===== src/rtl/mips_lsu.sv =====
// Load/store unit in front of the mem_harvard data port: alignment check, lane steering,
// stall handshake and load extension. Optional access timeout under `LSU_TIMEOUT_EN`.
module mips_lsu #(
    parameter int unsigned WAIT_TIMEOUT = 255
) (
    input  logic        clk,
    input  logic        rst,
    input  logic        req_valid,
    output logic        req_ready,
    input  logic [3:0]  req_op,
    input  logic [31:0] req_addr,
    input  logic [31:0] req_wdata,
    output logic        resp_valid,
    output logic [31:0] resp_rdata,
    output logic        resp_err,
    output logic [31:0] dp_address,
    output logic [31:0] writedata,
    output logic [3:0]  byteenable,
    output logic        read_dp,
    output logic        write_dp,
    input  logic [31:0] dp_data,
    input  logic        stall
);

    typedef enum logic [1:0] {StIdle, StAccess, StResp} state_e;

    localparam logic [3:0] OpLb  = 4'd0;
    localparam logic [3:0] OpLbu = 4'd1;
    localparam logic [3:0] OpLh  = 4'd2;
    localparam logic [3:0] OpLhu = 4'd3;
    localparam logic [3:0] OpLw  = 4'd4;
    localparam logic [3:0] OpSb  = 4'd8;
    localparam logic [3:0] OpSh  = 4'd9;
    localparam logic [3:0] OpSw  = 4'd10;

`ifdef LSU_TIMEOUT_EN
    localparam int unsigned CntW = ($clog2(WAIT_TIMEOUT + 1) > 8) ? $clog2(WAIT_TIMEOUT + 1) : 8;
    localparam logic [CntW-1:0] CntLast = CntW'(WAIT_TIMEOUT - 1);
    logic [CntW-1:0] cnt_q, cnt_d;
`endif

    state_e      state_q, state_d;
    logic [3:0]  op_q, op_d;
    logic [1:0]  off_q, off_d;
    logic [31:0] dp_address_q, dp_address_d;
    logic [31:0] writedata_q, writedata_d;
    logic [3:0]  byteenable_q, byteenable_d;
    logic        read_dp_q, read_dp_d;
    logic        write_dp_q, write_dp_d;
    logic        resp_valid_q, resp_valid_d;
    logic [31:0] resp_rdata_q, resp_rdata_d;
    logic        resp_err_q, resp_err_d;

    logic        req_legal;
    logic        req_misaligned;
    logic [3:0]  req_be;
    logic [31:0] req_wd;
    logic [31:0] lane;
    logic [31:0] load_data;

    // Request decode: lane mask, replicated store data and alignment.
    always_comb begin
        req_legal      = 1'b1;
        req_misaligned = 1'b0;
        req_be         = 4'b0000;
        req_wd         = 32'h0;
        case (req_op)
            OpLb, OpLbu: req_be = 4'b0001 << req_addr[1:0];
            OpLh, OpLhu: begin
                req_be         = 4'b0011 << req_addr[1:0];
                req_misaligned = req_addr[0];
            end
            OpLw: begin
                req_be         = 4'b1111;
                req_misaligned = |req_addr[1:0];
            end
            OpSb: begin
                req_be = 4'b0001 << req_addr[1:0];
                req_wd = {4{req_wdata[7:0]}};
            end
            OpSh: begin
                req_be         = 4'b0011 << req_addr[1:0];
                req_wd         = {2{req_wdata[15:0]}};
                req_misaligned = req_addr[0];
            end
            OpSw: begin
                req_be         = 4'b1111;
                req_wd         = req_wdata;
                req_misaligned = |req_addr[1:0];
            end
            default: req_legal = 1'b0;
        endcase
    end

    always_comb begin
        lane = dp_data >> {off_q, 3'b000};
        case (op_q)
            OpLb:    load_data = {{24{lane[7]}}, lane[7:0]};
            OpLbu:   load_data = {24'h0, lane[7:0]};
            OpLh:    load_data = {{16{lane[15]}}, lane[15:0]};
            OpLhu:   load_data = {16'h0, lane[15:0]};
            OpLw:    load_data = dp_data;
            default: load_data = 32'h0;
        endcase
    end

    always_comb begin
        state_d      = state_q;
        op_d         = op_q;
        off_d        = off_q;
        dp_address_d = dp_address_q;
        writedata_d  = writedata_q;
        byteenable_d = byteenable_q;
        read_dp_d    = read_dp_q;
        write_dp_d   = write_dp_q;
        resp_valid_d = 1'b0;
        resp_rdata_d = resp_rdata_q;
        resp_err_d   = resp_err_q;
`ifdef LSU_TIMEOUT_EN
        cnt_d        = cnt_q;
`endif
        case (state_q)
            StIdle: begin
                if (req_valid) begin
                    op_d  = req_op;
                    off_d = req_addr[1:0];
                    if (!req_legal || req_misaligned) begin
                        state_d      = StResp;
                        resp_valid_d = 1'b1;
                        resp_err_d   = 1'b1;
                        resp_rdata_d = 32'h0;
                    end else begin
                        state_d      = StAccess;
                        dp_address_d = {req_addr[31:2], 2'b00};
                        byteenable_d = req_be;
                        writedata_d  = req_wd;
                        read_dp_d    = ~req_op[3];
                        write_dp_d   = req_op[3];
`ifdef LSU_TIMEOUT_EN
                        cnt_d        = '0;
`endif
                    end
                end
            end
            StAccess: begin
                if (!stall) begin
                    state_d      = StResp;
                    read_dp_d    = 1'b0;
                    write_dp_d   = 1'b0;
                    resp_valid_d = 1'b1;
                    resp_err_d   = 1'b0;
                    resp_rdata_d = load_data;
                end
`ifdef LSU_TIMEOUT_EN
                else if (cnt_q == CntLast) begin
                    // Abort: an in-flight store may or may not have landed.
                    state_d      = StResp;
                    read_dp_d    = 1'b0;
                    write_dp_d   = 1'b0;
                    resp_valid_d = 1'b1;
                    resp_err_d   = 1'b1;
                    resp_rdata_d = 32'h0;
                end else begin
                    cnt_d = cnt_q + 1'b1;
                end
`endif
            end
            StResp:  state_d = StIdle;
            default: state_d = StIdle;
        endcase
    end

    always_ff @(posedge clk) begin
        if (!rst) begin
            state_q      <= StIdle;
            op_q         <= 4'h0;
            off_q        <= 2'b00;
            dp_address_q <= 32'h0;
            writedata_q  <= 32'h0;
            byteenable_q <= 4'b0000;
            read_dp_q    <= 1'b0;
            write_dp_q   <= 1'b0;
            resp_valid_q <= 1'b0;
            resp_rdata_q <= 32'h0;
            resp_err_q   <= 1'b0;
`ifdef LSU_TIMEOUT_EN
            cnt_q        <= '0;
`endif
        end else begin
            state_q      <= state_d;
            op_q         <= op_d;
            off_q        <= off_d;
            dp_address_q <= dp_address_d;
            writedata_q  <= writedata_d;
            byteenable_q <= byteenable_d;
            read_dp_q    <= read_dp_d;
            write_dp_q   <= write_dp_d;
            resp_valid_q <= resp_valid_d;
            resp_rdata_q <= resp_rdata_d;
            resp_err_q   <= resp_err_d;
`ifdef LSU_TIMEOUT_EN
            cnt_q        <= cnt_d;
`endif
        end
    end

    assign req_ready  = rst && (state_q == StIdle);
    assign resp_valid = resp_valid_q;
    assign resp_rdata = resp_rdata_q;
    assign resp_err   = resp_err_q;
    assign dp_address = dp_address_q;
    assign writedata  = writedata_q;
    assign byteenable = byteenable_q;
    assign read_dp    = read_dp_q;
    assign write_dp   = write_dp_q;

endmodule


===== config.mk =====
export PLATFORM = asap7
export DESIGN_NAME = mips_lsu
export DESIGN_NICKNAME = d
export VERILOG_FILES = /design/src/rtl/mips_lsu.sv
export SDC_FILE = /design/constraint.sdc
export NUM_CORES = 1
export LEC_CHECK = 0
export ABC_AREA = 1
export BUFFER_PORTS_ARGS = -buffer_cell BUFx4_ASAP7_75t_R
export CAP_MARGIN = 10
export CORE_MARGIN = 1
export CORE_UTILIZATION = 59
export CORNER = BC
export DETAILED_ROUTE_END_ITERATION = 7
export GPL_TIMING_DRIVEN = 0
export PLACE_DENSITY = 0.88
export SYNTH_ARGS = -nofsm -noshare
export SYNTH_HDL_FRONTEND = slang
export SYNTH_SLANG_ARGS = --single-unit

===== constraint.sdc =====
# times in ps, capacitances in fF
create_clock -name clk -period 465 [get_ports clk]
set_clock_uncertainty 5 [all_clocks]
set_input_delay 23.25 -clock clk [delete_from_list [all_inputs] [get_ports clk]]
set_output_delay 23.25 -clock clk [all_outputs]
set_load 1 [all_outputs]

==> metrics.cfg, run 1 <==
[outcome]
outcome=finished, final reports clean

[clocking]
cts-buffers-inserted=9
h-tree-depth=3
path_clk_slew_ps=25
cts_sinks=110
cts_tree=built
post_cts_resized=0
clk_latency_ps=52
clockBufferDepth=2
clock-root-buffer=BUFx4

[logic_synthesis]
synth.distinct_cells=29
synthSimpleGateAreaFrac_pct=23.1
yosysSeqAreaShare_pct=32.4
ys.warnings.count=1
synth_comb_area_leader=compound AO/OA/AOI/OAI gates
synth_compound_area_share_pct=32.2
synthCells=840
yosys_register_bits=110
synth_area_sq_um=99.0
synthAdderAreaFrac_pct=0
synth-xor-area-share_pct=0
postSynthAreaPerCell_sq_um=0.118

[hold_path]
hp-class=primary input to flop

[power_and_ir_drop]
leakagePower_uw=0.0801
ir_worst_vdd_uv=2930
power.density_nw_per_um2=7450
finalPower_uw=987

[routing]
vias=8205
routedWlPerCell_um=1.94
first_iter_violations=179
ant_nets=0
drc_errors=0
viasPerCell=6.51
routed_wl_um=2440
drtPass1Iterations=3

[die]
die_w_um=15.0
die_area_sq_um=224
fp.dieH_um=15.0
rows=47
coreArea_sq_um=164
start_util_pct=60.5
num_io_pins=209

[run]
drv_cap=0

[timing]
slew_violations=0
rsz0062_at_grt=false
hold_violations=0
tightest_slew_ps=81.4
slew_headroom_pct=74.6
fmax_mhz=4120
period_minus_slack_ps=243
tns_ps=0
fin_crit_sh_pct=52.2
setup_viol=0

[place]
placed_cell_area_sq_um=123
gp_congestion=0.571
hpwl_um=1840
portBuffers=203
place_inst=1138

[cells_and_area]
fin_area_sq_um=132
fin_util_pct=80.9
syn2layout_area_growth_pct=33.8
layout.nets=1265
antennaDiodeCount=0
stdcell_count=1260
drive_above_1_share_pct=38.2

[grt]
grt_start_max_net_pins=20
overflow=0
grt_pass1_wl_um=3900
grt_util_all_layers_pct=13.4
grt_pass1_vias=7994

[worst_setup_path]
cp-end-kind=flop
crit_type=flop to flop
startpoint_type=flop
crit_required_ps=499
cp.arrival_ps=276
worst-path-max-fanout=10

==> state kept, by name, indices dropped and copies added, names as in the netlist <==
register    cells
op_q            4
read_dp         1
resp_rdata     32
byteenable      4
write_dp        1
dp_address     30
resp_err        1
state_q         2
writedata      32
resp_valid      1
off_q           2
==> cells by family (layout without fill, tap and decap cells) <==
logic type	count (synthesis)	count (layout)
AO/OA/AOI/OAI	281	281
other	1	2
AND/OR/NAND/NOR	242	242
buffers and inverters	206	531
flip-flops	110	110
==> where the power goes <==
| part | internal (uW) | total (uW) | switching, uW |
|---|---|---|---|
| sequential | 399 | 415 | 16.6 |
| combinational | 167 | 360 | 193 |
| clock | 75.0 | 212 | 137 |
==> final timing paths <==
| path | slack, ps | endpoint | start | cells after the start |
|---|---|---|---|---|
| max | 222 | resp_rdata[26] | op_q[2] | 9 |
| min | 2 | op_q[0] | req_op[0] | 3 |
| max reg2reg | 222 | resp_rdata[26] | op_q[2] | 9 |
| min reg2reg | 32 | writedata[15] | writedata[15] | 1 |
==> synth_stat cells <==
| cell type | count | area share [%] |
|---|---|---|
| OA21x2 | 21 | 2.2 |
| AND5x1 | 1 | 0.12 |
| BUFx3 | 12 | 1.1 |
| OAI21x1 | 98 | 12 |
| NOR2x1 | 110 | 9.7 |
| OA211x2 | 1 | 0.12 |
| BUFx2 | 22 | 1.6 |
| BUFx4 | 2 | 0.21 |
| NAND2x2 | 3 | 0.44 |
| AO21x1 | 38 | 3.4 |
| OR3x1 | 1 | 0.088 |
| NAND3x1 | 1 | 0.16 |
| INVx3 | 2 | 0.15 |
| AOI21x1 | 107 | 13 |
| AOI221x1 | 5 | 1.0 |
| BUFx6f | 14 | 2.1 |
| AND3x1 | 3 | 0.27 |
| NOR2x2 | 25 | 3.7 |
| OR2x2 | 3 | 0.27 |
| TIELOx1 | 1 | 0.044 |
| INVx1 | 148 | 6.5 |
| AOI22x1 | 3 | 0.44 |
| NAND2x1 | 86 | 7.6 |
| DFFHQNx1 | 110 | 32 |
| AND2x2 | 9 | 0.80 |
| AO32x1 | 8 | 0.94 |
| INVx2 | 4 | 0.24 |
| BUFx12f | 1 | 0.27 |
| INVx4 | 1 | 0.088 |
==> metrics by stage <==
| step | worst slack [ps] | hold WS [ps] |
|---|---|---|
| after floorplan | 244 | 20.7 |
| after global placement | 226 | 30.9 |
| after detailed placement | 225 | 31.1 |
| after CTS | 225 | 0.0347 |
| after global routing | 214 | 0.411 |
| final | 222 | 2.34 |
==> critical path: stages (launching register included) <==
cell and delay, ps:
DFFHQNx1 51, NAND2x1 19, INVx2 27, NAND2x1 12
AOI21x1 14, NOR2x1 30, BUFx3 34, AOI21x1 13
NAND2x1 9, AOI21x1 9
==> per-layer routing <==
| layer | global-route usage, % | wire, um | up-vias |
|---|---|---|---|
| M4 | 4.98 | 273 | 132 |
| M3 | 28.2 | 1210 | 523 |
| M2 | 27.4 | 833 | 4275 |
| M7 | 0 | 0 | - |
| M6 | 0 | 0 | 0 |
| M1 | - | - | 3275 |
| M5 | 4.71 | 130 | 0 |
==> final cells by class <==
class	count	area (sq um)
tie	2	0.0875
sequential	110	32.1
clock inverter	5	0.991
multi-input combinational	523	54.8
buffer	51	5.16
fill	816	31.3
timing repair buffer	309	28.4
clock buffer	11	1.22
tap	94	2.74
inverter	155	6.94
==> timing repair <==
action                                 4_1_cts  5_1_grt
setup buffers                                0        0
hold buffers                               104        2
endpoints found under the hold margin       62        2
==> cell usage in the layout (no fill, tap or decap), drive strengths merged, types with 2 or more instances in the layout <==
cell     Yosys  layout
AND3         3       3
AO32         8       8
AOI21      107     107
AO21        38      38
INV        155     158
TIELO        1       2
DFFHQN     110     110
AOI221       5       5
OAI21       98      98
CKINVDC      0       2
AOI22        3       3
AND2         9       9
OA21        21      21
BUF         51     371
NOR2       135     135
NAND2       89      89
OR2          3       3
Power figures use the tool's default switching activity.
==> run 2: changes to the inputs <==
Settings changed: CORE_UTILIZATION 59 to 49, PLACE_DENSITY 0.88 to 0.79.
Clock period 465 ps to 200 ps, I/O delays scaled along.
==> metrics.cfg, run 2 (synthesized netlist as in run 1, its figures left out) <==
[clocking]
cts-buffers-inserted=9
h-tree-depth=3
clockBufferDepth=2
cts_tree=built
clk_latency_ps=51
clock-root-buffer=BUFx4
path_clk_slew_ps=27
cts_sinks=110

[timing]
fmax_mhz=4990
setup_slack_ps=-0.479
tns_ps=-0.686
period_minus_slack_ps=200
hold_violations=0
holdWs_ps=1.13
fin_crit_sh_pct=100
tightest_slew_ps=78.6
rsz0062_at_grt=true
slew_headroom_pct=75.4
slew_violations=0
setup_viol=2

[cells_and_area]
antennaDiodeCount=0
layout.nets=1407
fin_area_sq_um=146
final_common_cell=BUFx2
syn2layout_area_growth_pct=47.5
final_cell_mix=BUFx2, BUFx4, INVx1, DFFHQNx1
fin_util_pct=73.5
drive_above_1_share_pct=45.7

[hold_path]
hp-class=primary input to flop

[die]
start_util_pct=49.8
fp.dieH_um=16.2
die_area_sq_um=263
die_w_um=16.2
rows=52
num_io_pins=209
coreArea_sq_um=199

[worst_setup_path]
r2r-end=resp_rdata[20]
crit_required_ps=247
worst-path-max-fanout=10
cp-end-kind=flop
endpoint=resp_rdata[20]
cpMostUsedCell=NOR2x2
cp_slowest_cell=DFFHQNx1
crit_start=state_q[0]
path_cells=AND3x1, BUFx6f, INVx6, OA21x2, INVx2, OAI21x1, BUFx12f, NOR2x2, NOR2x2
cp_slowest_stage_delay_ps=48
reg2reg_depth=9
crit_type=flop to flop
startpoint_type=flop
r2r_slack_ps=-0.5
r2r_start=state_q[0]
cp.arrival_ps=248

[routing]
drc_errors=0
first_iter_violations=139
routed_wl_um=2650
viasPerCell=6.25
vias=8820
ant_nets=0
drtPass1Iterations=4
routedWlPerCell_um=1.88

[place]
portBuffers=203
gp_congestion=0.587
placed_cell_area_sq_um=123
hpwl_um=1820

[power_and_ir_drop]
power.density_nw_per_um2=17000
clkPwrFrac_pct=22.4
switchingPower_uw=858
leakagePower_uw=0.0914
power_frac_seq_pct=38.9
combPwrFrac_pct=38.7
finalPower_uw=2480
switching_share_pct=34.6
power.internal_uw=1620
ir_worst_vdd_uv=6200

[run]
drv_cap=0

[outcome]
outcome=finished, violations left
failed_checks=negative setup slack

[grt]
grt_pass1_vias=8566
grt_start_max_net_pins=21
overflow=0
grt_pass1_wl_um=4150
grt_util_all_layers_pct=12.2

-- run 2: cell count changes in the layout (fill, tap and decap cells not counted), moves of 3 or more --
cell     before  now
BUFx3        12   30
BUFx6f       14   20
BUFx2       129  239
BUFx12f       1    7
NOR2x1      110  107
INVx6         0    3
NAND2x1      86   83
INVx1       148  145
NAND2x2       3    6
NOR2x2       25   28
-- run 2: area by class of cell --
| type | instances | area [sq um] |
|---|---|---|
| multi-input combinational | 523 | 55.1 |
| fill | 937 | 52.6 |
| timing repair buffer | 451 | 39.5 |
| sequential | 110 | 32.1 |
| inverter | 155 | 7.07 |
| buffer | 51 | 6.37 |
| tap | 104 | 3.03 |
| clock buffer | 11 | 1.47 |
| clock inverter | 5 | 1.25 |
| tie | 2 | 0.0875 |
-- run 2: worst min path at each step --
stage / from / endpoint / slack (ps) / cells past startpoint
floorplan: req_addr[10] / dp_address[10] / 7 / 2
CTS: dp_data[17] / resp_rdata[17] / 0.07 / 6
global route: req_addr[18] / dp_address[18] / 0.7 / 6
detailed placement: req_addr[11] / dp_address[11] / 26 / 3
global placement: req_addr[11] / dp_address[11] / 26 / 3
finish: dp_data[17] / resp_rdata[17] / 1 / 6
-- run 2: what timing repair did --
item                                    CTS  global route
hold buffers                            220             0
pin swaps                                 1            18
endpoints found under the setup margin   35            69
gates resized for setup                  11            24
cloned                                    0             5
hold endpoints to repair                104             0
setup buffers                             6            17
-- run 2: critical path, delay by kind of cell (launching register included) --
| kind | cells | cell delay [ps] |
|---|---|---|
| simple gates | 3 | 43 |
| buf+inv | 4 | 55 |
| flops | 1 | 48 |
| compound gates | 2 | 40 |
-- run 2: power groups by stage --
stage | sequential (uW) | clock [uW] | combinational, uW
2_1_floorplan | 995 | 0 | 547
3_3_place_gp | 998 | 0 | 793
3_5_place_dp | 998 | 0 | 795
4_1_cts | 965 | 557 | 915
5_1_grt | 970 | 582 | 999
6_report | 966 | 556 | 960
-- run 2: through the flow --
stage	worst slack, ps	cells
3_3_place_gp	-24.6	1148
3_5_place_dp	-26.0	1148
4_1_cts	-0.929	1390
6_report	-0.479	1412
5_1_grt	-5.04	1412
2_1_floorplan	-3.03	841
-- run 2: metal layers --
layer	routed length, um	vias to the layer above	track usage (%)
M7	0	-	0
M6	0	0	0
M5	130	0	4.22
M4	267	146	4.06
M3	1350	534	26.1
M2	901	4581	24.8
M1	-	3559	-
==> run 3: changes to the inputs <==
Settings changed: CELL_PAD_IN_SITES_DETAIL_PLACEMENT set to 0, CELL_PAD_IN_SITES_GLOBAL_PLACEMENT set to 1, CORE_UTILIZATION 49 to 37, PLACE_DENSITY 0.79 to unset, PLACE_DENSITY_LB_ADDON set to 0.1, SLEW_MARGIN set to 20.
==> metrics.cfg, run 3 (synthesized netlist as in run 1, its figures left out) <==
[outcome]
outcome=finished, final reports clean

[power_and_ir_drop]
power_frac_seq_pct=40.5
leakagePower_uw=0.0893
ir_worst_vdd_uv=5590
power.density_nw_per_um2=16400
power.internal_uw=1540
combPwrFrac_pct=39.4
switchingPower_uw=845
clkPwrFrac_pct=20.1
switching_share_pct=35.4

[cells_and_area]
fin_util_pct=55.0
final_common_cell=BUFx2
drive_above_1_share_pct=45.6
final_cell_mix=BUFx2, BUFx4, INVx1, NOR2x1
syn2layout_area_growth_pct=46.7
fin_area_sq_um=145
layout.nets=1403
stdcell_count=1424
antennaDiodeCount=0

[die]
die_area_sq_um=337
die_w_um=18.4
fp.dieH_um=18.4
num_io_pins=209
start_util_pct=37.5
rows=60
coreArea_sq_um=264

[timing]
tns_ps=0
hold_violations=0
fin_crit_sh_pct=97.6
fmax_mhz=5120
slew_headroom_pct=75.5
slew_violations=0
rsz0062_at_grt=true
period_minus_slack_ps=195
setup_viol=0
setup_slack_ps=4.80
tightest_slew_ps=78.3

[place]
hpwl_um=1940
post-place-ws_ps=-28.8
place_inst=1164
placed_cell_area_sq_um=124
gp_congestion=0.550
portBuffers=203

[routing]
ant_nets=0
first_iter_violations=70
drtPass1Iterations=3
viasPerCell=5.90
vias=8397
drc_errors=0
routed_wl_um=2580
routedWlPerCell_um=1.81

[worst_setup_path]
cpMostUsedCell=BUFx6f
endpoint=dp_address[13]
path_cells=AND3x1, BUFx6f, BUFx3, NAND2x2, BUFx6f, BUFx6f, OAI21x1, AOI21x1
reg2reg_depth=8
r2r_slack_ps=5
cp_slowest_cell=DFFHQNx2
cp.depth=8
crit_start=state_q[1]
r2r-end=dp_address[13]
r2r_start=state_q[1]
crit_type=flop to flop
path_delay_family=buffers and inverters
cp.arrival_ps=233
startpoint_type=flop
cp-end-kind=flop
cp_slowest_stage_delay_ps=46
crit_required_ps=238
cp_num_buf_inv=4
worst-path-max-fanout=10

[grt]
overflow=0
grt_util_all_layers_pct=9.45
grt_pass1_vias=8437
grt_pass1_wl_um=4120
grt_start_max_net_pins=21

[clocking]
h-tree-depth=3
clockBufferDepth=2
path_clk_slew_ps=30
clock-root-buffer=BUFx4
cts_sinks=110
cts_tree=built
clk_latency_ps=53
cts-buffers-inserted=9

[run]
drv_cap=0

[hold_path]
hp-class=primary input to flop

[run 3: cell count changes in the layout (fill, tap and decap cells not counted), sizes merged]
cell and change:
INV +2, BUF -6
[run 3: final cells by class]
type	instances	area, sq um
plain buffers	51	6.05
clock buffers	9	0.919
clock inverters	7	1.37
fillers	1557	119
inverters	155	7.10
multi-input cells	523	55.1
flip-flops and latches	110	32.1
well taps	120	3.50
tie cells	2	0.0875
repair buffers	447	38.9
[run 3: worst min-delay path, cell delays in order]
cell and delay [ps]:
BUFx2 11, BUFx4 19, NAND2x1 11, AOI21x1 10, NOR2x2 8, NOR2x2 7
[run 3: layer usage]
metal	up-vias	global-route usage, %	wire [um]
M2	4370	19.8	976
M5	0	2.85	114
M4	132	2.80	151
M3	344	20.3	1340
M6	0	0	0
M7	-	0	0
M1	3551	-	-
[run 3: power by group through the flow]
stage	registers (uW)	logic [uW]	clock network (uW)
floorplan	995	547	0
global placement	998	800	0
detailed placement	999	801	0
CTS	966	917	495
global route	970	984	513
finish	966	939	479
[run 3: how the worst min path moves through the flow]
stage	to	from	depth (start not counted)	slack, ps
finish	resp_rdata[20]	dp_data[20]	6	2
global placement	op_q[3]	req_op[3]	2	25
CTS	resp_rdata[16]	dp_data[16]	6	0.1
detailed placement	op_q[3]	req_op[3]	2	26
floorplan	dp_address[10]	req_addr[10]	2	7
global route	resp_rdata[20]	dp_data[20]	6	0.3
[run 3: timing repair]
action	4_1_cts	5_1_grt
pin swaps	2	7
gates cloned	1	1
hold endpoints to repair	104	2
resized for setup	13	17
setup buffers	6	11
hold buffers	223	2
endpoints found under the setup margin	35	74
[run 3: through the flow]
step	total power (uW)	hold slack (ps)
after floorplan	1540	7.43
final	2380	2.10
after CTS	2380	0.108
after global placement	1800	25.2
after global routing	2470	0.346
after detailed placement	1800	25.7
